<file path="src/rtl/xy_router_rr_if.sv">
`default_nettype none
// ============================================================================
// Module   : xy_router_rr_if
// Brief    : Valid/ready packet bundle plus status outputs of one XY router.
// Revision : 1.0 - initial release
// ============================================================================
interface xy_router_rr_if #(
   parameter int PORT_N    = 5,
   parameter int PCKT_W    = 12,
   parameter int ERR_CNT_W = 8
);
   logic [PORT_N*PCKT_W-1:0] in_pckt_i;
   logic [PORT_N-1:0]        in_valid_i;
   logic [PORT_N-1:0]        in_ready_o;
   logic [PORT_N*PCKT_W-1:0] out_pckt_o;
   logic [PORT_N-1:0]        out_valid_o;
   logic [PORT_N-1:0]        out_ready_i;
   logic [PORT_N-1:0]        ovrflw_o;
   logic [ERR_CNT_W-1:0]     drop_cnt_o;

   modport slave (
      input  in_pckt_i, in_valid_i, out_ready_i,
      output in_ready_o, out_pckt_o, out_valid_o, ovrflw_o, drop_cnt_o
   );

   modport master (
      output in_pckt_i, in_valid_i, out_ready_i,
      input  in_ready_o, out_pckt_o, out_valid_o, ovrflw_o, drop_cnt_o
   );
endinterface
`default_nettype wire

</file>
<file path="src/rtl/xy_router_rr.sv">
`default_nettype none
// ============================================================================
// Module   : xy_router_rr
// Brief    : Buffered XY mesh router, per-input FIFOs, round-robin outputs.
// Revision : 1.0 - initial release
// ============================================================================
module xy_router_rr #(
   parameter int ROW_N        = 3,
   parameter int COL_M        = 3,
   parameter int ROW_CORD     = 0,
   parameter int COL_CORD     = 0,
   parameter int PCKT_DATA_W  = 8,
   parameter int FIFO_DEPTH_W = 2,
   parameter int PORT_N       = 5,
   parameter int ERR_CNT_W    = 8
) (
   input wire           clk_i,
   input wire           rst_ni,
   xy_router_rr_if.slave bus
);
   localparam int RA_W    = $clog2(ROW_N);
   localparam int CA_W    = $clog2(COL_M);
   localparam int PCKT_W  = PCKT_DATA_W + CA_W + RA_W;
   localparam int c_DEPTH = 2**FIFO_DEPTH_W;
   localparam int c_PTR_W = $clog2(PORT_N);
   localparam int c_SUM_W = ERR_CNT_W + c_PTR_W + 1;

   localparam logic [FIFO_DEPTH_W:0] c_FULL      = (FIFO_DEPTH_W+1)'(c_DEPTH);
   localparam logic [CA_W:0]         c_COL_M     = (CA_W+1)'(COL_M);
   localparam logic [RA_W:0]         c_ROW_N     = (RA_W+1)'(ROW_N);
   localparam logic [CA_W:0]         c_COL_CORD  = (CA_W+1)'(COL_CORD);
   localparam logic [RA_W:0]         c_ROW_CORD  = (RA_W+1)'(ROW_CORD);
   localparam logic [ERR_CNT_W-1:0]  c_CNT_MAX   = {ERR_CNT_W{1'b1}};
   localparam logic [c_PTR_W-1:0]    c_LOCAL     = c_PTR_W'(0);
   localparam logic [c_PTR_W-1:0]    c_LEFT      = c_PTR_W'(1);
   localparam logic [c_PTR_W-1:0]    c_UP        = c_PTR_W'(2);
   localparam logic [c_PTR_W-1:0]    c_RIGHT     = c_PTR_W'(3);
   localparam logic [c_PTR_W-1:0]    c_DOWN      = c_PTR_W'(4);
   localparam logic [c_PTR_W-1:0]    c_LAST_PORT = c_PTR_W'(PORT_N-1);

   logic [PCKT_W-1:0]       r_mem      [PORT_N][c_DEPTH];
   logic [FIFO_DEPTH_W-1:0] r_wptr     [PORT_N];
   logic [FIFO_DEPTH_W-1:0] r_rptr     [PORT_N];
   logic [FIFO_DEPTH_W:0]   r_cnt      [PORT_N];
   logic [PORT_N-1:0]       r_ovrflw;
   logic [ERR_CNT_W-1:0]    r_drop_cnt;
   logic [PCKT_W-1:0]       r_out_pckt [PORT_N];
   logic [PORT_N-1:0]       r_out_valid;
   logic [c_PTR_W-1:0]      r_rr_ptr   [PORT_N];

   logic [PORT_N-1:0]        w_full;
   logic [PORT_N-1:0]        w_empty;
   logic [PORT_N-1:0]        w_push;
   logic [PORT_N-1:0]        w_pop;
   logic [PORT_N-1:0]        w_drop;
   logic [PCKT_W-1:0]        w_head     [PORT_N];
   logic [c_PTR_W-1:0]       w_dst      [PORT_N];
   logic [PORT_N-1:0]        w_req      [PORT_N];
   logic [PORT_N-1:0]        w_load;
   logic [PORT_N-1:0]        w_gnt_vld;
   logic [c_PTR_W-1:0]       w_gnt_idx  [PORT_N];
   logic [c_SUM_W-1:0]       w_drop_sum;
   logic [c_SUM_W-1:0]       w_cnt_sum;
   logic [ERR_CNT_W-1:0]     w_drop_nxt;
   logic [PORT_N*PCKT_W-1:0] w_out_flat;

   // First requester at or after ptr, scanning upward modulo PORT_N; {valid, index}.
   function automatic logic [c_PTR_W:0] rr_pick(input logic [PORT_N-1:0]  req,
                                                 input logic [c_PTR_W-1:0] ptr);
      logic [c_PTR_W:0] res;
      int               idx;
      res = '0;
      for (int k = PORT_N-1; k >= 0; k--) begin
         idx = (int'(ptr) + k) % PORT_N;
         if (req[c_PTR_W'(idx)]) res = {1'b1, c_PTR_W'(idx)};
      end
      return res;
   endfunction

   always_comb begin
      for (int p = 0; p < PORT_N; p++) begin
         w_full[p]  = (r_cnt[p] == c_FULL);
         w_empty[p] = (r_cnt[p] == '0);
         w_push[p]  = bus.in_valid_i[p] && !w_full[p];
         w_head[p]  = r_mem[p][r_rptr[p]];
      end
   end

   // Column resolved before row; out-of-mesh heads are flagged for drop instead.
   always_comb begin
      for (int p = 0; p < PORT_N; p++) begin
         logic [CA_W:0] v_col;
         logic [RA_W:0] v_row;
         v_col     = {1'b0, w_head[p][PCKT_DATA_W +: CA_W]};
         v_row     = {1'b0, w_head[p][PCKT_DATA_W+CA_W +: RA_W]};
         w_drop[p] = 1'b0;
         w_dst[p]  = c_LOCAL;
         if (v_col >= c_COL_M || v_row >= c_ROW_N) begin
            w_drop[p] = !w_empty[p];
         end else if (v_col < c_COL_CORD) begin
            w_dst[p] = c_LEFT;
         end else if (v_col > c_COL_CORD) begin
            w_dst[p] = c_RIGHT;
         end else if (v_row < c_ROW_CORD) begin
            w_dst[p] = c_UP;
         end else if (v_row > c_ROW_CORD) begin
            w_dst[p] = c_DOWN;
         end
      end
   end

   always_comb begin
      for (int o = 0; o < PORT_N; o++) begin
         logic [c_PTR_W:0] v_pick;
         for (int p = 0; p < PORT_N; p++) begin
            w_req[o][p] = !w_empty[p] && !w_drop[p] && (w_dst[p] == c_PTR_W'(o));
         end
         w_load[o]    = !r_out_valid[o] || bus.out_ready_i[o];
         v_pick       = rr_pick(w_req[o], r_rr_ptr[o]);
         w_gnt_vld[o] = v_pick[c_PTR_W];
         w_gnt_idx[o] = v_pick[c_PTR_W-1:0];
      end
   end

   always_comb begin
      for (int p = 0; p < PORT_N; p++) begin
         w_pop[p] = w_drop[p];
         for (int o = 0; o < PORT_N; o++) begin
            if (w_load[o] && w_gnt_vld[o] && w_gnt_idx[o] == c_PTR_W'(p)) w_pop[p] = 1'b1;
         end
      end
   end

   always_comb begin
      w_drop_sum = '0;
      for (int p = 0; p < PORT_N; p++) begin
         w_drop_sum = w_drop_sum + c_SUM_W'(w_drop[p]);
      end
      w_cnt_sum  = c_SUM_W'(r_drop_cnt) + w_drop_sum;
      w_drop_nxt = (w_cnt_sum > c_SUM_W'(c_CNT_MAX)) ? c_CNT_MAX : w_cnt_sum[ERR_CNT_W-1:0];
   end

   // Payload storage carries no reset; occupancy alone decides what is valid.
   always_ff @(posedge clk_i) begin
      for (int p = 0; p < PORT_N; p++) begin
         if (w_push[p]) r_mem[p][r_wptr[p]] <= bus.in_pckt_i[p*PCKT_W +: PCKT_W];
      end
   end

   always_ff @(posedge clk_i or negedge rst_ni) begin
      if (!rst_ni) begin
         for (int p = 0; p < PORT_N; p++) begin
            r_wptr[p] <= '0;
            r_rptr[p] <= '0;
            r_cnt[p]  <= '0;
         end
         r_ovrflw   <= '0;
         r_drop_cnt <= '0;
      end else begin
         for (int p = 0; p < PORT_N; p++) begin
            if (w_push[p]) r_wptr[p] <= r_wptr[p] + FIFO_DEPTH_W'(1);
            if (w_pop[p])  r_rptr[p] <= r_rptr[p] + FIFO_DEPTH_W'(1);
            case ({w_push[p], w_pop[p]})
               2'b10:   r_cnt[p] <= r_cnt[p] + (FIFO_DEPTH_W+1)'(1);
               2'b01:   r_cnt[p] <= r_cnt[p] - (FIFO_DEPTH_W+1)'(1);
               default: r_cnt[p] <= r_cnt[p];
            endcase
         end
         r_ovrflw   <= r_ovrflw | (bus.in_valid_i & w_full);
         r_drop_cnt <= w_drop_nxt;
      end
   end

   always_ff @(posedge clk_i or negedge rst_ni) begin
      if (!rst_ni) begin
         for (int o = 0; o < PORT_N; o++) begin
            r_out_pckt[o] <= '0;
            r_rr_ptr[o]   <= '0;
         end
         r_out_valid <= '0;
      end else begin
         for (int o = 0; o < PORT_N; o++) begin
            if (w_load[o]) begin
               r_out_valid[o] <= w_gnt_vld[o];
               if (w_gnt_vld[o]) begin
                  r_out_pckt[o] <= w_head[w_gnt_idx[o]];
                  r_rr_ptr[o]   <= (w_gnt_idx[o] == c_LAST_PORT) ? '0
                                   : w_gnt_idx[o] + c_PTR_W'(1);
               end
            end
         end
      end
   end

   always_comb begin
      w_out_flat = '0;
      for (int o = 0; o < PORT_N; o++) begin
         w_out_flat[o*PCKT_W +: PCKT_W] = r_out_pckt[o];
      end
   end

   assign bus.in_ready_o  = ~w_full;
   assign bus.out_pckt_o  = w_out_flat;
   assign bus.out_valid_o = r_out_valid;
   assign bus.ovrflw_o    = r_ovrflw;
   assign bus.drop_cnt_o  = r_drop_cnt;

endmodule
`default_nettype wire

</file>
<file path="src/flat_wrapper.sv">
// flat-port wrapper written by rule: the top's interface ports become plain ports
module xy_router_rr_flat 
#(
   parameter int ROW_N        = 3,
   parameter int COL_M        = 3,
   parameter int ROW_CORD     = 0,
   parameter int COL_CORD     = 0,
   parameter int PCKT_DATA_W  = 8,
   parameter int FIFO_DEPTH_W = 2,
   parameter int PORT_N       = 5,
   parameter int ERR_CNT_W    = 8
)
  (clk_i, rst_ni, bus_in_pckt_i, bus_in_valid_i, bus_out_ready_i, bus_in_ready_o, bus_out_pckt_o, bus_out_valid_o, bus_ovrflw_o, bus_drop_cnt_o);
  xy_router_rr_if #(.PORT_N(PORT_N), .PCKT_W((12)), .ERR_CNT_W(ERR_CNT_W)) bus_i ();
  input wire clk_i;
  input wire rst_ni;
  input wire logic [$bits(bus_i.in_pckt_i)-1:0] bus_in_pckt_i;
  input wire logic [$bits(bus_i.in_valid_i)-1:0] bus_in_valid_i;
  input wire logic [$bits(bus_i.out_ready_i)-1:0] bus_out_ready_i;
  output wire logic [$bits(bus_i.in_ready_o)-1:0] bus_in_ready_o;
  output wire logic [$bits(bus_i.out_pckt_o)-1:0] bus_out_pckt_o;
  output wire logic [$bits(bus_i.out_valid_o)-1:0] bus_out_valid_o;
  output wire logic [$bits(bus_i.ovrflw_o)-1:0] bus_ovrflw_o;
  output wire logic [$bits(bus_i.drop_cnt_o)-1:0] bus_drop_cnt_o;
  assign bus_i.in_pckt_i = bus_in_pckt_i;
  assign bus_i.in_valid_i = bus_in_valid_i;
  assign bus_i.out_ready_i = bus_out_ready_i;
  assign bus_in_ready_o = bus_i.in_ready_o;
  assign bus_out_pckt_o = bus_i.out_pckt_o;
  assign bus_out_valid_o = bus_i.out_valid_o;
  assign bus_ovrflw_o = bus_i.ovrflw_o;
  assign bus_drop_cnt_o = bus_i.drop_cnt_o;
  xy_router_rr #(.ROW_N(ROW_N), .COL_M(COL_M), .ROW_CORD(ROW_CORD), .COL_CORD(COL_CORD), .PCKT_DATA_W(PCKT_DATA_W), .FIFO_DEPTH_W(FIFO_DEPTH_W), .PORT_N(PORT_N), .ERR_CNT_W(ERR_CNT_W)) u_core (.clk_i(clk_i), .rst_ni(rst_ni), .bus(bus_i));
endmodule
</file>
<file path="config.mk">
export PLATFORM = ihp-sg13g2
export DESIGN_NAME = xy_router_rr_flat
export DESIGN_NICKNAME = d
export VERILOG_FILES = /design/src/rtl/xy_router_rr_if.sv /design/src/rtl/xy_router_rr.sv /design/src/flat_wrapper.sv
export SDC_FILE = /design/constraint.sdc
export NUM_CORES = 1
export LEC_CHECK = 0
export BUFFER_PORTS_ARGS = -buffer_cell sg13g2_buf_2
export CORE_MARGIN = 35
export CORE_UTILIZATION = 59
export CTS_CLUSTER_SIZE = 8
export DETAILED_ROUTE_END_ITERATION = 10
export GPL_TIMING_DRIVEN = 0
export HOLD_SLACK_MARGIN = 0.05
export MAX_ROUTING_LAYER = Metal4
export PLACE_DENSITY_LB_ADDON = 0.3
export RECOVER_POWER = 25
export SLEW_MARGIN = 20
export SYNTH_ARGS = -nofsm -noshare
export SYNTH_HDL_FRONTEND = slang
export SYNTH_SLANG_ARGS = --single-unit
</file>
<file path="constraint.sdc">
create_clock -name clk_i -period 3.9 [get_ports clk_i]
set_input_delay 0.78 -clock clk_i [delete_from_list [all_inputs] [get_ports clk_i]]
set_output_delay 0.78 -clock clk_i [all_outputs]
set_load 0.01 [all_outputs]
</file>
==> flow_summary.json, run 1 <==
{
  "coreArea_um2": 58180,
  "wirelength_um": 75920,
  "grt_max_degree": 9,
  "crit_required_ns": 4.11,
  "syn_to_final_growth_pct": 17.12,
  "hpwl_um": 59830,
  "synth_warnings": 2,
  "detail-route-antenna-nets": 0,
  "die_h_um": 314.6,
  "slew_viol_final": 0,
  "max_slew_margin": 0.8152,
  "finalSetupTns_ns": 0,
  "worst-r2r-cell-count": 22,
  "cp-start-kind": "flip-flop",
  "cp-end-kind": "flip-flop",
  "tritoncts": "built",
  "grt_setup_unrepaired": "false",
  "rows": 63,
  "antenna_found_initial": 0,
  "clkLatencyLatePin_ns": 0.33,
  "maxCapViolCount": 0,
  "avgSynthCellArea_um2": 20.61,
  "cts-htree-levels": 3,
  "min_from": "u_core.bus.out_pckt_o[11]$_DFFE_PN0P_",
  "postCtsHoldBufs": 0,
  "rrSetupSlack_ns": 0.27,
  "ys_ff_latch": 336,
  "grt_pass1_wl_um": 114300,
  "yosys.cell_types.count": 40,
  "worst-setup-path-type": "reg2reg",
  "detail_route.first_pass.iterations": 5,
  "cts-root-buf": "buf_8",
  "cp_max_fo": 8,
  "taps": 0,
  "slowest_delay_ns": 0.38,
  "drtIter0Drc": 1177,
  "floorplan.initialDensity": 0.6064,
  "r2r-end": "u_core.r_cnt[10]$_DFFE_PN0P_",
  "grt_pass1_vias": 15300,
  "crit_path_cell_trace": "buf_8 -> buf_8 -> buf_1 -> mux4_1 -> xor2_1 -> buf_4 -> buf_1 -> nand3_1 -> a221oi_1 -> buf_1 -> a221oi_1 -> buf_2 -> nand4_1 -> nand2_2 -> buf_8 -> buf_1 -> nor2_1 -> a21o_1 -> a221oi_1 -> buf_2 -> mux2_1 -> xnor2_1",
  "fp.dieW_um": 314.6,
  "min_period_over_period": 0.9315,
  "via_per_inst": 6.637,
  "r2r-start": "u_core.r_rptr[4]$_DFFE_PN0P_",
  "path_clk_slew_ns": 0.03,
  "slowest_stage": "mux4_1",
  "synth_area_um2": 35280,
  "seq_area_frac_synth": 0.4665,
  "holdPathEnd": "u_core.bus.out_pckt_o[11]$_DFFE_PN0P_",
  "pin_count": 155,
  "nets": 2319,
  "postCtsSetupRepairBufs": 0,
  "io_buffer_count": 123,
  "period_minus_slack_ns": 3.633,
  "skew_ns": 0.01393,
  "min-delay-path-class": "reg2reg",
  "layout-drive-gt1-share": 0.1199,
  "vias": 14940,
  "n_fill_cell": 2419,
  "antenna_cells": 0,
  "clockBufferDepth": 3,
  "drv_fanout": 0,
  "hold_violations": 0,
  "cts_made_buffers": 51,
  "tightest_slew_ns": 0.4634,
  "finalWeightedCongestion": 0.6777,
  "setup_viol": 0,
  "hold_depth": 1,
  "track_usage": 0.1351,
  "max_clock_freq_mhz": 275.3,
  "drc": 0,
  "status": "completed",
  "avgRoutedWirePerCell_um": 33.73,
  "cp_common_cell": "buf_1",
  "synthCells": 1712,
  "postCtsResizedCells": 0,
  "overflow": 0,
  "cts_sinks": 336,
  "die_area_um2": 98940,
  "worstPathArrival_ns": 3.84
}
==> kinds of logic after synthesis <==
kind of cell           count (synthesis)  share of synthesized area
AND/OR/NAND/NOR                      418                     0.1097
multiplexers                         411                     0.2578
flip-flops                           336                     0.4665
buffers and inverters                261                    0.07225
AO/OA/AOI/OAI                        229                    0.07067
XOR/XNOR                              55                    0.02263
other                                  2                  0.0004114
==> cell usage in the layout (no fill, tap or decap), drive strengths merged, types with 36 or more instances in the layout <==
master	instances
nand2b	36
dfrbpq	336
mux2	329
nand2	86
a22oi	37
xnor2	39
nor2	66
o21ai	64
buf	503
mux4	82
nand3	59
a21oi	56
tiehi	240
a221oi	40
==> registers in the layout (all words and copies together), names as in the netlist <==
register	cells
u_core.bus.drop_cnt_o	8
u_core.bus.out_pckt_o	36
u_core.bus.out_valid_o	3
u_core.bus.ovrflw_o	5
u_core.r_cnt	15
u_core.r_mem	240
u_core.r_rptr	10
u_core.r_rr_ptr	9
u_core.r_wptr	10
==> cells in the mapped netlist, drive strengths merged <==
cell	n	area, um2
nand2b	36	332.0
or4	12	174.2
inv	33	181.4
nor4	8	108.9
and3	7	88.91
nand2	86	642.3
dfrbpq	336	16460
nand3b	21	266.7
nor2b	18	163.3
a22oi	37	401.4
nand3	59	535.2
nand4	17	185.1
a21oi	56	524.4
xnor2	39	566.1
tielo	1	7.258
tiehi	1	7.258
a21o	32	406.4
xor2	16	232.2
and4	6	87.09
buf	228	2368
or2	21	190.5
a221oi	40	580.6
mux4	82	3124
or3	6	76.20
mux2	329	5971
nor2	66	479.0
and2	33	299.4
o21ai	64	580.6
nor3	22	243.1
==> worst max-delay path by stage <==
| stage | cells past startpoint | to | startpoint | slack, ns |
|---|---|---|---|---|
| detailed placement | 22 | u_core.r_cnt[10]$_DFFE_PN0P_ | u_core.r_rptr[4]$_DFFE_PN0P_ | 0.34 |
| floorplan | 19 | u_core.r_cnt[13]$_DFFE_PN0P_ | u_core.r_rptr[5]$_DFFE_PN0P_ | 1.47 |
| global placement | 18 | u_core.r_cnt[10]$_DFFE_PN0P_ | u_core.r_cnt[9]$_DFFE_PN0P_ | 1.07 |
| global route | 22 | u_core.r_cnt[10]$_DFFE_PN0P_ | u_core.r_rptr[4]$_DFFE_PN0P_ | 0.08 |
| finish | 22 | u_core.r_cnt[10]$_DFFE_PN0P_ | u_core.r_rptr[4]$_DFFE_PN0P_ | 0.27 |
| CTS | 22 | u_core.r_cnt[10]$_DFFE_PN0P_ | u_core.r_rptr[4]$_DFFE_PN0P_ | 0.32 |
==> critical path, delay by kind of cell (launching register included) <==
| family | cells | cell delay, ns |
|---|---|---|
| XOR/XNOR | 2 | 0.22 |
| multiplexers | 2 | 0.58 |
| AO/OA/AOI/OAI | 4 | 0.49 |
| AND/OR/NAND/NOR | 4 | 0.47 |
| buffers and inverters | 10 | 1.57 |
| flip-flops | 1 | 0.19 |
==> layer usage <==
layer	vias up	part of all wire	GRT usage	routed length, um
Metal3	630	0.43	0.1517	32660
Metal1	7285	-	-	-
Metal5	-	0	-	0
Metal2	7026	0.52	0.2457	39420
Metal4	0	0.051	0.003982	3837
==> metrics by stage <==
step | instances | setup slack [ns] | hold WS [ns] | utilization | cell area (um2)
floorplan | 1976 | 1.466 | 0.2810 | - | 37200
global placement | 2099 | 1.065 | 0.2627 | 0.6586 | 38320
detailed placement | 2194 | 0.3393 | 0.2639 | 0.6704 | 39010
CTS | 2251 | 0.3209 | 0.2734 | 0.7115 | 41400
global route | 2251 | 0.07709 | 0.2801 | 0.7103 | 41330
finish | 2251 | 0.2673 | 0.2690 | 0.7103 | 41330
==> cell type report <==
cell class / count / area [um2] / area share
Tie cell: 266 / 1931 / 0.04671
Inverter: 33 / 181.4 / 0.004390
Multi-Input combinational cell: 1113 / 16260 / 0.3935
Timing Repair Buffer: 218 / 1738 / 0.04206
Clock buffer: 57 / 2390 / 0.05782
Buffer: 228 / 2366 / 0.05725
Sequential cell: 336 / 16460 / 0.3983
Power of run 1 is not shown: default switching activity piles up to over one toggle a cycle in this logic, so the estimate is an artifact.
==> run 2: changes to the inputs <==
- BUFFER_PORTS_ARGS: -buffer_cell sg13g2_buf_2 -> -buffer_cell sg13g2_buf_1
==> flow_summary.json, run 2 (synthesis results as in run 1) <==
{
  "clockBufferDepth": 3,
  "startpoint": "u_core.r_rptr[2]$_DFFE_PN0P_",
  "largest_reg_flops": 240,
  "fp.dieW_um": 314.6,
  "postCtsResizedCells": 0,
  "cp_max_fo": 8,
  "max_clock_freq_mhz": 278.0,
  "slowest_stage": "buf_1",
  "syn_to_final_growth_pct": 16.71,
  "cts-htree-levels": 3,
  "layout-drive-gt1-share": 0.08215,
  "cp-start-kind": "flip-flop",
  "avgRoutedWirePerCell_um": 33.23,
  "detail_route.first_pass.iterations": 5,
  "antenna_cells": 0,
  "skew_ns": 0.01503,
  "busiest_layer": "Metal2",
  "track_usage": 0.1338,
  "pre_cts_slack_ns": 0.2870,
  "cpLargestDelayFamily": "buffers and inverters",
  "rrSetupSlack_ns": 0.30,
  "via_per_inst": 6.497,
  "hpwl_um": 59410,
  "crit_required_ns": 4.10,
  "drc": 0,
  "drtIter0Drc": 1230,
  "postLayoutSetupSlackWorst_ns": 0.3027,
  "drv_fanout": 0,
  "floorplan.initialDensity": 0.6064,
  "tightest_slew_ns": 0.4457,
  "wirelength_um": 74830,
  "finalSetupTns_ns": 0,
  "worstPathArrival_ns": 3.80,
  "antenna_found_initial": 0,
  "maxCapViolCount": 0,
  "slew_viol_final": 0,
  "cts_sinks": 336,
  "rows": 63,
  "tritoncts": "built",
  "min_from": "u_core.bus.out_pckt_o[10]$_DFFE_PN0P_",
  "die_area_um2": 98940,
  "period_minus_slack_ns": 3.597,
  "setup_viol": 0,
  "n_fill_cell": 2504,
  "path_clk_slew_ns": 0.03,
  "holdPathEnd": "u_core.bus.out_pckt_o[10]$_DFFE_PN0P_",
  "cp_common_cell": "buf_1",
  "crit_path_cell_trace": "buf_16 -> buf_4 -> buf_1 -> or4_1 -> buf_4 -> a21o_1 -> buf_4 -> buf_1 -> mux2_1 -> nand3_1 -> nand2_1 -> nor4_1 -> a221oi_1 -> buf_1 -> buf_8 -> buf_1 -> buf_4 -> buf_1 -> buf_2 -> buf_1 -> a22oi_1 -> mux2_1",
  "grt_setup_unrepaired": "false",
  "slowest_delay_ns": 0.35,
  "cts-root-buf": "buf_8",
  "clkLatencyLatePin_ns": 0.33,
  "crit_buf_inv": 13,
  "grt_pass1_wl_um": 113000,
  "postCtsHoldBufs": 0,
  "cp-end-kind": "flip-flop",
  "status": "completed",
  "grt_pass1_vias": 15180,
  "grt_max_degree": 9,
  "worst-setup-path-type": "reg2reg",
  "cts_made_buffers": 51,
  "max_slew_margin": 0.8223,
  "hold_depth": 1,
  "overflow": 0,
  "vias": 14630,
  "coreArea_um2": 58180,
  "hold_violations": 0,
  "die_h_um": 314.6,
  "r2r-end": "u_core.bus.out_pckt_o[3]$_DFFE_PN0P_",
  "min_period_over_period": 0.9224,
  "metal3_usage": 0.1523,
  "detail-route-antenna-nets": 0,
  "taps": 0,
  "finalWeightedCongestion": 0.6744,
  "grt_use_metal4": 0.002440,
  "final_common_cell": "buf_1",
  "pin_count": 155,
  "worst-r2r-cell-count": 22,
  "io_buffer_count": 123,
  "r2r-start": "u_core.r_rptr[2]$_DFFE_PN0P_",
  "min-delay-path-class": "reg2reg",
  "layout_common_cells": "338 x buf_1, 336 x dfrbpq_1, 328 x mux2_1, 240 x tiehi, 82 x mux4_1",
  "metal2_usage": 0.2421,
  "nets": 2320,
  "postCtsSetupRepairBufs": 0
}
run 2: changes by cell type in the layout (fill, tap and decap cells not counted), sizes merged:
| cell | change |
|---|---|
| buf | +1 |
run 2: worst reg2reg max path, delay by kind of cell (launching register included):
kind | cells | stage delay (ns)
mux | 2 | 0.31
compound gates | 3 | 0.46
buf+inv | 13 | 2.07
simple gates | 4 | 0.43
flops | 1 | 0.21
run 2: worst max path at each step:
stage | to | cells after the start
finish | u_core.bus.out_pckt_o[3]$_DFFE_PN0P_ | 22
global route | u_core.bus.out_pckt_o[3]$_DFFE_PN0P_ | 21
CTS | u_core.r_cnt[10]$_DFFE_PN0P_ | 22
detailed placement | u_core.r_cnt[10]$_DFFE_PN0P_ | 22
global placement | u_core.bus.ovrflw_o[2]$_DFF_PN0_ | 1
floorplan | u_core.r_cnt[13]$_DFFE_PN0P_ | 19
run 2: stage by stage:
| step | hold WS, ns | utilization | std cells | area, um2 |
|---|---|---|---|---|
| global route | 0.2777 | 0.7078 | 2252 | 41180 |
| finish | 0.2692 | 0.7078 | 2252 | 41180 |
| detailed placement | 0.2637 | 0.6667 | 2195 | 38790 |
| global placement | 0.2615 | 0.6547 | 2099 | 38090 |
| floorplan | 0.2810 | - | 1976 | 37200 |
| CTS | 0.2727 | 0.7078 | 2252 | 41180 |
run 2: final cells by class:
cell class	count	area [um2]	area share
sequential	336	16460	0.3997
multi-input combinational	1113	16260	0.3949
tie	266	1931	0.04688
buffer	228	2366	0.05746
inverter	33	181.4	0.004406
timing repair buffer	219	1591	0.03864
clock buffer	57	2390	0.05803
run 2: routing by layer:
metal   wire, um  share of wire
Metal5         0              0
Metal4      3625          0.048
Metal3     32760           0.44
Metal2     38440           0.51
Power of run 2 is left out for the same reason.
